<file path="src/rtl/scc_mem_port_arbiter.sv">
// scc_mem_port_arbiter
// Shares one single-port unified memory between the SCC fetch requester and
// the load/store requester. Each access runs a fixed-latency memory cycle and
// returns read data with a one-cycle valid pulse. Data wins ties, a saturating
// starvation counter forces fetch progress, and halt parks the block in a
// terminal HALTED state.

module scc_mem_port_arbiter #(
    parameter int AW         = 32,
    parameter int DW         = 32,
    parameter int MEM_LAT    = 1,
    parameter int STARVE_MAX = 4
) (
    input  logic          clk,
    input  logic          rst,
    input  logic          clk_en,
    input  logic          halt,
    input  logic          if_req,
    input  logic [AW-1:0] if_addr,
    output logic          if_gnt,
    output logic          if_rvalid,
    output logic [DW-1:0] if_rdata,
    input  logic          d_req,
    input  logic          d_we,
    input  logic [AW-1:0] d_addr,
    input  logic [DW-1:0] d_wdata,
    output logic          d_gnt,
    output logic          d_rvalid,
    output logic [DW-1:0] d_rdata,
    output logic          mem_en,
    output logic          mem_we,
    output logic [AW-1:0] mem_addr,
    output logic [DW-1:0] mem_wdata,
    input  logic [DW-1:0] mem_rdata,
    output logic          busy,
    output logic          halted
);

    // lat_cnt counts down from MEM_LAT-1; starve_cnt counts up to STARVE_MAX.
    localparam int LW = (MEM_LAT > 1) ? $clog2(MEM_LAT) : 1;
    localparam int SW = $clog2(STARVE_MAX + 1);
    localparam logic [LW-1:0] LAT_INIT = LW'(MEM_LAT - 1);
    localparam logic [SW-1:0] SMAX     = SW'(STARVE_MAX);

    typedef enum logic [1:0] {
        ST_IDLE   = 2'd0,
        ST_ACCESS = 2'd1,
        ST_HALTED = 2'd2
    } state_t;

    typedef enum logic [1:0] {
        OWN_NONE  = 2'd0,
        OWN_FETCH = 2'd1,
        OWN_DATA  = 2'd2
    } owner_t;

    // All architectural state in one record, so reset and hold are uniform.
    typedef struct packed {
        state_t          state;
        owner_t          owner;
        logic [LW-1:0]   lat_cnt;
        logic [SW-1:0]   starve_cnt;
        logic            if_gnt;
        logic            if_rvalid;
        logic [DW-1:0]   if_rdata;
        logic            d_gnt;
        logic            d_rvalid;
        logic [DW-1:0]   d_rdata;
        logic            mem_en;
        logic            mem_we;
        logic [AW-1:0]   mem_addr;
        logic [DW-1:0]   mem_wdata;
    } regs_t;

    regs_t r;
    regs_t r_nxt;
    logic  grant_fetch;
    logic  grant_data;

    // Next-state and output decode: arbitration in IDLE, countdown in ACCESS.
    always_comb begin
        // NOTE: every variable gets a default before any branch, so no path
        // leaves one unassigned and no latch is inferred.
        r_nxt       = r;
        grant_fetch = 1'b0;
        grant_data  = 1'b0;

        // Pulses clear on every edge, including edges with clk_en=0.
        r_nxt.if_gnt    = 1'b0;
        r_nxt.d_gnt     = 1'b0;
        r_nxt.if_rvalid = 1'b0;
        r_nxt.d_rvalid  = 1'b0;

        if (clk_en) begin
            unique case (r.state)
                ST_IDLE: begin
                    if (halt) begin
                        r_nxt.state = ST_HALTED;
                    end else if (d_req && if_req && (r.starve_cnt == SMAX)) begin
                        grant_fetch = 1'b1;
                    end else if (d_req) begin
                        grant_data = 1'b1;
                        if (if_req) begin
                            r_nxt.starve_cnt = (r.starve_cnt == SMAX) ? SMAX
                                             : r.starve_cnt + SW'(1);
                        end else begin
                            r_nxt.starve_cnt = '0;
                        end
                    end else if (if_req) begin
                        grant_fetch = 1'b1;
                    end

                    if (grant_fetch) begin
                        r_nxt.owner      = OWN_FETCH;
                        r_nxt.mem_addr   = if_addr;
                        r_nxt.mem_we     = 1'b0;
                        r_nxt.if_gnt     = 1'b1;
                        r_nxt.starve_cnt = '0;
                    end
                    if (grant_data) begin
                        r_nxt.owner     = OWN_DATA;
                        r_nxt.mem_addr  = d_addr;
                        r_nxt.mem_we    = d_we;
                        r_nxt.mem_wdata = d_wdata;
                        r_nxt.d_gnt     = 1'b1;
                    end
                    if (grant_fetch || grant_data) begin
                        r_nxt.mem_en  = 1'b1;
                        r_nxt.lat_cnt = LAT_INIT;
                        r_nxt.state   = ST_ACCESS;
                    end
                end

                ST_ACCESS: begin
                    if (r.lat_cnt != '0) begin
                        r_nxt.lat_cnt = r.lat_cnt - LW'(1);
                    end else begin
                        // Last access cycle: mem_rdata is valid now.
                        if (r.owner == OWN_FETCH) begin
                            r_nxt.if_rdata  = mem_rdata;
                            r_nxt.if_rvalid = 1'b1;
                        end else begin
                            r_nxt.d_rdata  = r.mem_we ? '0 : mem_rdata;
                            r_nxt.d_rvalid = 1'b1;
                        end
                        r_nxt.mem_en = 1'b0;
                        r_nxt.mem_we = 1'b0;
                        r_nxt.owner  = OWN_NONE;
                        r_nxt.state  = halt ? ST_HALTED : ST_IDLE;
                    end
                end

                ST_HALTED: begin
                    r_nxt.mem_en = 1'b0;
                    r_nxt.mem_we = 1'b0;
                end

                default: begin
                    r_nxt.state = ST_IDLE;
                end
            endcase
        end
    end

    // State register with synchronous active-low reset.
    always_ff @(posedge clk) begin
        // NOTE: sequential state uses non-blocking assignments so every
        // register samples the pre-edge values of the others.
        if (!rst) begin
            r <= '0;
        end else begin
            r <= r_nxt;
        end
    end

    assign if_gnt    = r.if_gnt;
    assign if_rvalid = r.if_rvalid;
    assign if_rdata  = r.if_rdata;
    assign d_gnt     = r.d_gnt;
    assign d_rvalid  = r.d_rvalid;
    assign d_rdata   = r.d_rdata;
    assign mem_en    = r.mem_en;
    assign mem_we    = r.mem_we;
    assign mem_addr  = r.mem_addr;
    assign mem_wdata = r.mem_wdata;
    assign busy      = (r.state == ST_ACCESS);
    assign halted    = (r.state == ST_HALTED);

endmodule
</file>
<file path="config.mk">
export PLATFORM = asap7
export DESIGN_NAME = scc_mem_port_arbiter
export DESIGN_NICKNAME = d
export VERILOG_FILES = /design/src/rtl/scc_mem_port_arbiter.sv
export SDC_FILE = /design/constraint.sdc
export NUM_CORES = 1
export LEC_CHECK = 0
export ABC_AREA = 1
export BUFFER_PORTS_ARGS = -buffer_cell BUFx3_ASAP7_75t_R
export CORE_ASPECT_RATIO = 0.9
export CORE_MARGIN = 1
export CORE_UTILIZATION = 53
export CORNER = TC
export DETAILED_ROUTE_END_ITERATION = 8
export PLACE_DENSITY = 0.83
export SLEW_MARGIN = 20
export SYNTH_ARGS = -nofsm -noshare
export SYNTH_HDL_FRONTEND = slang
export SYNTH_SLANG_ARGS = --single-unit
</file>
<file path="constraint.sdc">
# times in ps, capacitances in fF
create_clock -name clk -period 338 [get_ports clk]
set_clock_uncertainty 20 [all_clocks]
set_input_delay 33.8 -clock clk [delete_from_list [all_inputs] [get_ports clk]]
set_output_delay 33.8 -clock clk [all_outputs]
set_load 1 [all_outputs]
</file>
==> results of run 1 <==
## per-stage QoR
stage / utilization, % / worst slack [ps] / cell area [sq um] / instances / power, uW
final: 82.0 / -4.42 / 167 / 1666 / 1390
after global routing: 82.0 / -5.47 / 167 / 1666 / 1410
after CTS: 72.1 / 29.4 / 147 / 1390 / 1320
after detailed placement: 60.8 / 60.6 / 124 / 1126 / 731
after global placement: 60.8 / 62.2 / 124 / 1126 / 730
after floorplan: - / 62.6 / 109 / 924 / 671
## worst max-delay path, delay by kind of cell, from the launching register on
kind            cells  cell delay, ps
flops               1              77
compound gates      2              45
simple gates        2              60
buf+inv             4              91
## cells in the final DEF, fill, tap and decap left out
master,count
BUFx2,511
NOR2x2,2
AND3x2,1
OAI21x1,42
OR2x2,1
INVx5,1
NAND2x1,112
INVx1,146
OAI22x1,32
OA21x2,33
NOR2x1,9
AND3x4,1
NAND2x2,1
INVx2,2
AO21x1,66
AOI21x1,138
AND3x1,3
BUFx6f,7
BUFx10,18
BUFx4,1
DFFHQNx2,1
AND2x2,2
BUFx3,281
DFFHQNx1,140
AOI211x1,1
NAND3x1,1
BUFx24,4
INVx3,5
INVx6,4
## kinds of logic (layout without fill, tap and decap cells)
kind of cell | Yosys count | after routing | synth area share (%)
AND/OR/NAND/NOR | 133 | 133 | 11.0
AO/OA/AOI/OAI | 312 | 312 | 32.0
flip-flops | 141 | 141 | 37.7
buffers and inverters | 338 | 980 | 19.3
## per-layer routing
| metal | share of wire (%) | wire length (um) |
|---|---|---|
| M7 | 0 | 0 |
| M6 | 0 | 0 |
| M5 | 6.3 | 229 |
| M4 | 12 | 440 |
| M3 | 53 | 1920 |
| M2 | 29 | 1040 |
## path summary, 6_finish.rpt
path | from | to | slack (ps)
worst max-delay path | r[134] | mem_addr[16] | -4
worst min-delay path | d_addr[4] | mem_addr[4] | 3
worst max register to register | r[134] | mem_addr[16] | -4
worst min register to register | mem_en | mem_en | 44
## power by group
| group | internal [uW] | switching (uW) | total [uW] |
|---|---|---|---|
| Clock | 346 | 222 | 568 |
| Sequential | 521 | 10.5 | 531 |
| Combinational | 151 | 137 | 289 |
| Total | 1020 | 369 | 1390 |
## layout make-up
type,count,share of cell area [%]
repair buffers,798,37.8
multi-input cells,445,28.2
flip-flops and latches,141,24.7
inverters,150,4.00
clock buffers,24,3.20
well taps,100,1.75
clock inverters,8,0.454
## flip-flops by register name, summed over array words and instances (netlist names)
signal,cells
d_rdata,32
d_rvalid,1
mem_en,1
mem_wdata,32
if_rdata,32
r,7
d_gnt,1
mem_addr,32
if_gnt,1
if_rvalid,1
mem_we,1
==> results_dict.tcl, run 1 <==
set metrics [dict create \
    cp_common_cell "BUFx2" \
    cts.sinks 141 \
    dr_total_vias 10800 \
    grt_max_degree 72 \
    die_w_um 17.1 \
    syn2layout_area_growth_pct 52.9 \
    synth.largest_area_cell "DFFHQNx1" \
    fill_cells 631 \
    final_layout_size_suffix_gt1_share_pct 55.9 \
    drtIter0Drc 154 \
    relSlewSlack_pct 54.7 \
    crit_arrival_ps 392 \
    synthDistinctLibCells 25 \
    dp_hpwl_mm 1.60 \
    synth_most_common_cell "BUFx2" \
    grt_use_m3_pct 24.1 \
    die-area_sq_um 267 \
    wl_mm 3.63 \
    htreeDepth 4 \
    drv_cap 0 \
    grt_pass1_vias 8746 \
    slew_viol_final 0 \
    ioPinCount 271 \
    ys_ff_latch 141 \
    clk_latency_ps 85 \
    fmax_mhz 2920 \
    grt.overflow.total 0 \
    drt_pre_antenna_iters 4 \
    seq_area_sq_um 41.1 \
    wl_per_cell_um 2.18 \
    yosysSeqAreaShare_pct 37.7 \
    async_reset_ff_share_pct 0 \
    fin_crit_ps 342 \
    synth_area_sq_um 109 \
    start_util_pct 53.7 \
    fin_hold_ws_ps 3.24 \
    peakVddDrop_uv 5180 \
    core-area_sq_um 203 \
    cts_hold_buffers 232 \
    synth_top_area_share_pct 37.7 \
    synth-warning-count 1 \
    drc_errors 0 \
    globalRoute.busiestLayer "M3" \
    cp_max_fo 32 \
    grt_util_all_layers_pct 11.9 \
    multi_input_area_sq_um 47.0 \
    power_density_mw_per_mm2 8320 \
    worst_pin_slew_ps 145 \
    setup_tns_ps -4.42 \
    die_h_um 15.6 \
    gp_congestion 0.548 \
    grt.m4_usage_pct 7.00 \
    synth_cells 924 \
    critical_path_class "reg -> reg" \
    synthTopCellsByCount "BUFx2, INVx1, DFFHQNx1" \
    max_stage_delay_ps 77 \
    synth_ff_type "DFFHQNx1" \
    syn_avg_cell_area_sq_um 0.118 \
    p_leak_uw 0.176 \
    cts_tree "built" \
    grt_pass1_wl_mm 4.17 \
    ctsLongestPathBuffers 2 \
    cts_root_buf "BUFx4" \
    ant_nets 0 \
    vias_per_cell 6.49 \
    worst-r2r-cell-count 8 \
    cts_resized 0 \
    synth.area.top_cells "DFFHQNx1, AOI21x1, BUFx2" \
    crit_path_start_kind "flop" \
    timing_hold_violations_final 0 \
    hold_depth 6 \
    clk_pin_slew_ps 17 \
    path_cells "NAND3x1, OAI21x1, INVx2, BUFx6f, NAND2x1, BUFx2, AOI21x1, BUFx2" \
    rows 50 \
    finalCritPeriodShare_pct 101 \
    syn_nets 1059 \
    cts_buffers 17 \
    io_buffer_count 270 \
    hp-class "in -> reg" \
    grtUsagem2_pct 23.0 \
    setup_viol 1 \
    violations "setup timing" \
    status "finished, violations left" \
    layout_setup_ws_ps -4.42 \
    nNetsFinal 1688 \
    cts_setup_buffers 0 \
    worstSetupEndpointType "flop" \
    n_antenna_cell 0 \
    worstPathRequired_ps 388 \
    slowest_stage "DFFHQNx1" \
]
(Power assumes the default switching activity.)
==> run 2: changes to the inputs <==
--- a/config.mk
+++ b/config.mk
@@ -13,6 +13,7 @@
 export CORNER = TC
 export DETAILED_ROUTE_END_ITERATION = 8
 export PLACE_DENSITY = 0.83
+export REMOVE_ABC_BUFFERS = 1
 export SLEW_MARGIN = 20
 export SYNTH_ARGS = -nofsm -noshare
 export SYNTH_HDL_FRONTEND = slang
==> run 2 against run 1 <==
  * Sequential power about the same
  * The flow still finishes with violations (setup timing)
  * Register-to-register slack hardly changed
  * Highest routed layer unchanged
  * Non-clock buffer count fell by 9
  * Total power is 3.6% lower
  * Core utilization down 0.36 points
  * First-iteration DRC count increased by 42%
  * Combinational power hardly changed
  * Sequential share of layout area grew 0.12 points
  * Cell count fell by 0.60%
==> results_dict.tcl, run 2 (same netlist as run 1, synthesis figures left out) <==
set metrics [dict create \
    gp_congestion 0.547 \
    r2r-start "r[134]" \
    cts_root_buf "BUFx4" \
    hold_depth 5 \
    drt_pre_antenna_iters 4 \
    rr_endpoint "mem_wdata[21]" \
    peakVddDrop_uv 4150 \
    finalCritPeriodShare_pct 102 \
    wl_m3_mm 1.91 \
    drtIter0Drc 219 \
    grt_max_degree 66 \
    placed_area_sq_um 124 \
    rows 50 \
    status "finished, violations left" \
    worstPathRequired_ps 389 \
    start_util_pct 53.7 \
    ctsLongestPathBuffers 2 \
    cts_tree "built" \
    final_layout_size_suffix_gt1_share_pct 55.7 \
    m2_length_mm 1.13 \
    drc_errors 0 \
    m4_length_um 583 \
    cp_max_fo 15 \
    hp-start "mem_rdata[26]" \
    htreeDepth 4 \
    core-area_sq_um 203 \
    final_util_pct 81.7 \
    grt_pass1_vias 8716 \
    setup_viol 4 \
    crit_path_start_kind "flop" \
    critical_path_class "reg -> reg" \
    fmax_mhz 2910 \
    worst_pin_slew_ps 144 \
    grt_util_all_layers_pct 12.7 \
    layout_common_cells "BUFx2, BUFx3, INVx1" \
    clk_pin_slew_ps 18 \
    io_buffer_count 270 \
    dp_hpwl_mm 1.70 \
    drv_cap 0 \
    wl_mm 3.78 \
    ioPinCount 271 \
    grt.overflow.total 0 \
    hp-class "in -> reg" \
    cts_buffers 17 \
    crit_arrival_ps 394 \
    die_w_um 17.1 \
    min_to "if_rdata[26]" \
    worstSetupEndpointType "flop" \
    layout_setup_ws_ps -5.49 \
    violations "setup timing" \
    nNetsFinal 1679 \
    ant_nets 0 \
    n_antenna_cell 0 \
    die_h_um 15.6 \
    dp_cells 1129 \
    wl_per_cell_um 2.28 \
    vias_per_cell 6.64 \
    syn2layout_area_growth_pct 52.2 \
    slew_viol_final 0 \
    place_ws_ps 46.1 \
    die-area_sq_um 267 \
    clk_latency_ps 85 \
    timing_hold_violations_final 0 \
    r2r_slack_ps -5 \
    cts.sinks 141 \
    fin_area_sq_um 166 \
    power_density_mw_per_mm2 8060 \
    p_leak_uw 0.174 \
    fin_crit_ps 343 \
    relSlewSlack_pct 55.0 \
    final_common_cell "BUFx2" \
    layout.cells.non_filler 1656 \
    worst-r2r-cell-count 8 \
    grt_pass1_wl_mm 4.40 \
    dr_total_vias 11000 \
]
==> run 2: how the worst max path moves through the flow <==
stage | slack (ps) | startpoint | end | cells past startpoint
6_report | -5 | r[134] | mem_wdata[21] | 8
5_1_grt | -9 | r[134] | mem_addr[25] | 8
4_1_cts | 15 | r[134] | mem_wdata[13] | 8
3_5_place_dp | 46 | r[134] | mem_addr[25] | 6
3_3_place_gp | 51 | r[134] | mem_addr[20] | 6
2_1_floorplan | -335 | r[134] | mem_wdata[0] | 5
==> run 2: where the power goes <==
part	switching, uW	internal (uW)
Sequential	11.1	520
Combinational	140	152
Clock	222	293
Total	373	965
==> run 2: metal layers <==
layer  part of all wire (%)  GRT usage (%)  vias up
M7                        0              0        -
M4                       15           7.64      188
M3                       50           24.8     1120
M5                      4.2           3.18        0
M2                       30           26.4     5648
M6                        0              0        0
M1                        -              -     4035
==> run 2: repair_timing <==
action,CTS,global route
setup endpoints to repair,0,1
hold buffers,234,262
endpoints found under the hold margin,139,103
setup buffers,0,0
gates resized for setup,0,1
==> run 2: area by class of cell <==
| type | count | area, sq um |
|---|---|---|
| Timing Repair Buffer | 789 | 62.6 |
| Multi-Input combinational cell | 445 | 47.0 |
| Sequential cell | 141 | 41.1 |
| Fill cell | 624 | 37.3 |
| Inverter | 150 | 6.68 |
| Clock buffer | 22 | 4.53 |
| Tap cell | 100 | 2.92 |
| Clock inverter | 9 | 1.25 |
==> run 2: critical path, stage by stage (launching register included) <==
cell,delay [ps]
DFFHQNx2,76
NAND3x1,34
OAI21x1,35
NOR2x2,42
BUFx6f,38
NAND2x1,13
BUFx2,22
AOI21x1,15
BUFx2,26
==> run 2: per-stage QoR <==
stage,TNS (ps),hold slack (ps),power (uW)
final,-10.2,3.57,1340
after global routing,-50.6,1.06,1360
after CTS,0,-50.2,1270
after detailed placement,0,37.0,733
after global placement,0,36.9,732
after floorplan,-28674,14.3,649
==> run 3: changes to the inputs <==
--- a/config.mk
+++ b/config.mk
@@ -11,6 +11,7 @@
 export CORE_MARGIN = 1
 export CORE_UTILIZATION = 53
 export CORNER = TC
+export CTS_BUF_LIST = BUFx8_ASAP7_75t_R BUFx16f_ASAP7_75t_R
 export DETAILED_ROUTE_END_ITERATION = 8
 export PLACE_DENSITY = 0.83
 export REMOVE_ABC_BUFFERS = 1
==> constraint.sdc (replaced) <==
# times in ps, capacitances in fF
create_clock -name clk -period 338 [get_ports clk]
set_clock_uncertainty 20 [all_clocks]
set_input_delay 33.8 -clock clk [delete_from_list [all_inputs] [get_ports clk]]
set_output_delay 33.8 -clock clk [all_outputs]
set_load 2 [all_outputs]
==> run 3 against run 2 <==
  * The run still ends with setup timing unresolved
  * Sequential cell count did not move
  * Fmax fell by 0.60%
  * Non-clock buffer count fell by 56
  * First-iteration DRC count fell by 46%
  * Design area fell by 1.6%
  * Count of clock-buffer cells in the layout fell by 3
  * Core utilization fell by 1.3 points
  * Critical endpoint is now mem_addr[11]
==> results_dict.tcl, run 3 (same netlist as run 1, synthesis figures left out) <==
set metrics [dict create \
    path_delay_family "buffers and inverters" \
    max_stage_delay_ps 77 \
    relSlewSlack_pct 56.2 \
    cp_max_fo 47 \
    setup_viol 11 \
    grt_pass1_wl_mm 4.55 \
    die-area_sq_um 267 \
    ctsLongestPathBuffers 2 \
    core-area_sq_um 203 \
    m4_length_um 568 \
    layout_common_cells "BUFx2, BUFx3, INVx1" \
    hp-start "if_req" \
    dr_total_vias 10800 \
    die_w_um 17.1 \
    r2r-start "r[134]" \
    cts_resized 0 \
    grt_util_all_layers_pct 13.2 \
    finalCritPeriodShare_pct 102 \
    htreeDepth 4 \
    crit_path_start_kind "flop" \
    nNetsFinal 1623 \
    crit_arrival_ps 389 \
    die_h_um 15.6 \
    worstSetupEndpointType "flop" \
    clk_latency_ps 77 \
    drt_pre_antenna_iters 4 \
    clk_pin_slew_ps 13 \
    grt_pass1_vias 8870 \
    cts_buffers 17 \
    gp_congestion 0.547 \
    grt.overflow.total 0 \
    dp_cells 1129 \
    vias_per_cell 6.75 \
    drc_errors 0 \
    place_ws_ps 46.1 \
    rows 50 \
    dp_hpwl_mm 1.70 \
    final_common_cell "BUFx2" \
    syn2layout_area_growth_pct 49.8 \
    timing_hold_violations_final 0 \
    path_buf_inv 3 \
    cts_tree "built" \
    wl_m3_mm 1.85 \
    wl_per_cell_um 2.32 \
    final_layout_size_suffix_gt1_share_pct 54.0 \
    critical_path_class "reg -> reg" \
    peakVddDrop_uv 5580 \
    path_cells "NAND3x1, OAI21x1, BUFx6f, AOI21x1, BUFx2, AOI21x1, BUFx2" \
    cts.sinks 141 \
    fill_cells 647 \
    cts_root_buf "BUFx8" \
    slowest_stage "DFFHQNx1" \
    hp-class "in -> reg" \
    drv_cap 0 \
    fmax_mhz 2890 \
    layout.cells.non_filler 1600 \
    fin_crit_ps 346 \
    ant_nets 0 \
    slew_viol_final 0 \
    crit_start "r[134]" \
    n_antenna_cell 0 \
    io_buffer_count 270 \
    drtIter0Drc 119 \
    ioPinCount 271 \
    worstPathRequired_ps 381 \
    m2_length_mm 1.13 \
    status "finished, violations left" \
    p_leak_uw 0.170 \
    power_density_mw_per_mm2 8900 \
    start_util_pct 53.7 \
    layout_setup_ws_ps -7.57 \
    wl_mm 3.71 \
    grt_max_degree 66 \
    violations "setup timing" \
    worst_pin_slew_ps 140 \
]
[run 3: cell types whose count changed in the layout (fill, tap and decap cells not counted), sizes merged]
| cell | before | now |
|---|---|---|
| BUF | 811 | 752 |
| INV | 157 | 160 |
[run 3: power breakdown]
group | internal (uW) | total, uW | switching, uW
clock | 379 | 630 | 251
sequential | 523 | 534 | 10.9
combinational | 147 | 291 | 144
total | 1050 | 1450 | 406
[run 3: final cells by class]
| class | count | area, sq um | area share [%] |
|---|---|---|---|
| multi-input cells | 445 | 47.0 | 28.7 |
| repair buffers | 733 | 58.6 | 35.8 |
| well taps | 100 | 2.92 | 1.78 |
| clock inverters | 12 | 1.43 | 0.874 |
| inverters | 150 | 6.68 | 4.08 |
| flip-flops and latches | 141 | 41.1 | 25.2 |
| clock buffers | 19 | 5.80 | 3.55 |
[run 3: worst reg2reg max path, stage delays in order, from the launching register on]
cell	delay, ps
DFFHQNx1	77
NAND3x1	28
OAI21x1	45
BUFx6f	62
AOI21x1	43
BUFx2	27
AOI21x1	12
BUFx2	19
[run 3: worst paths after layout]
check	cells after the start	slack (ps)	to
setup / recovery	7	-8	mem_addr[11]
hold / removal	5	2	r[135]
setup reg to reg	7	-8	mem_addr[11]
hold reg to reg	3	44	mem_en
[run 3: through the flow]
stage / instance area (sq um) / total power, uW / setup TNS (ps) / hold slack (ps) / util (%)
after global placement: 124 / 738 / 0 / 36.9 / 61.0
after global routing: 164 / 1480 / -13.1 / 0.131 / 80.4
after floorplan: 94.7 / 656 / -28674 / 14.3 / -
after detailed placement: 124 / 739 / 0 / 37.0 / 61.0
after CTS: 148 / 1390 / 0 / -45.5 / 73.0
final: 164 / 1450 / -34.0 / 1.97 / 80.4
[run 3: repair_timing]
| item | CTS | global route |
|---|---|---|
| endpoints found under the setup margin | 0 | 4 |
| setup buffers | 0 | 4 |
| endpoints found under the hold margin | 139 | 98 |
| hold buffers | 234 | 202 |
[run 3: routing by layer]
layer / global-route usage, % / part of all wire (%)
M2: 28.1 / 30
M3: 26.2 / 50
M4: 6.82 / 15
M5: 3.36 / 4.2
M6: 0 / 0
M7: 0 / 0
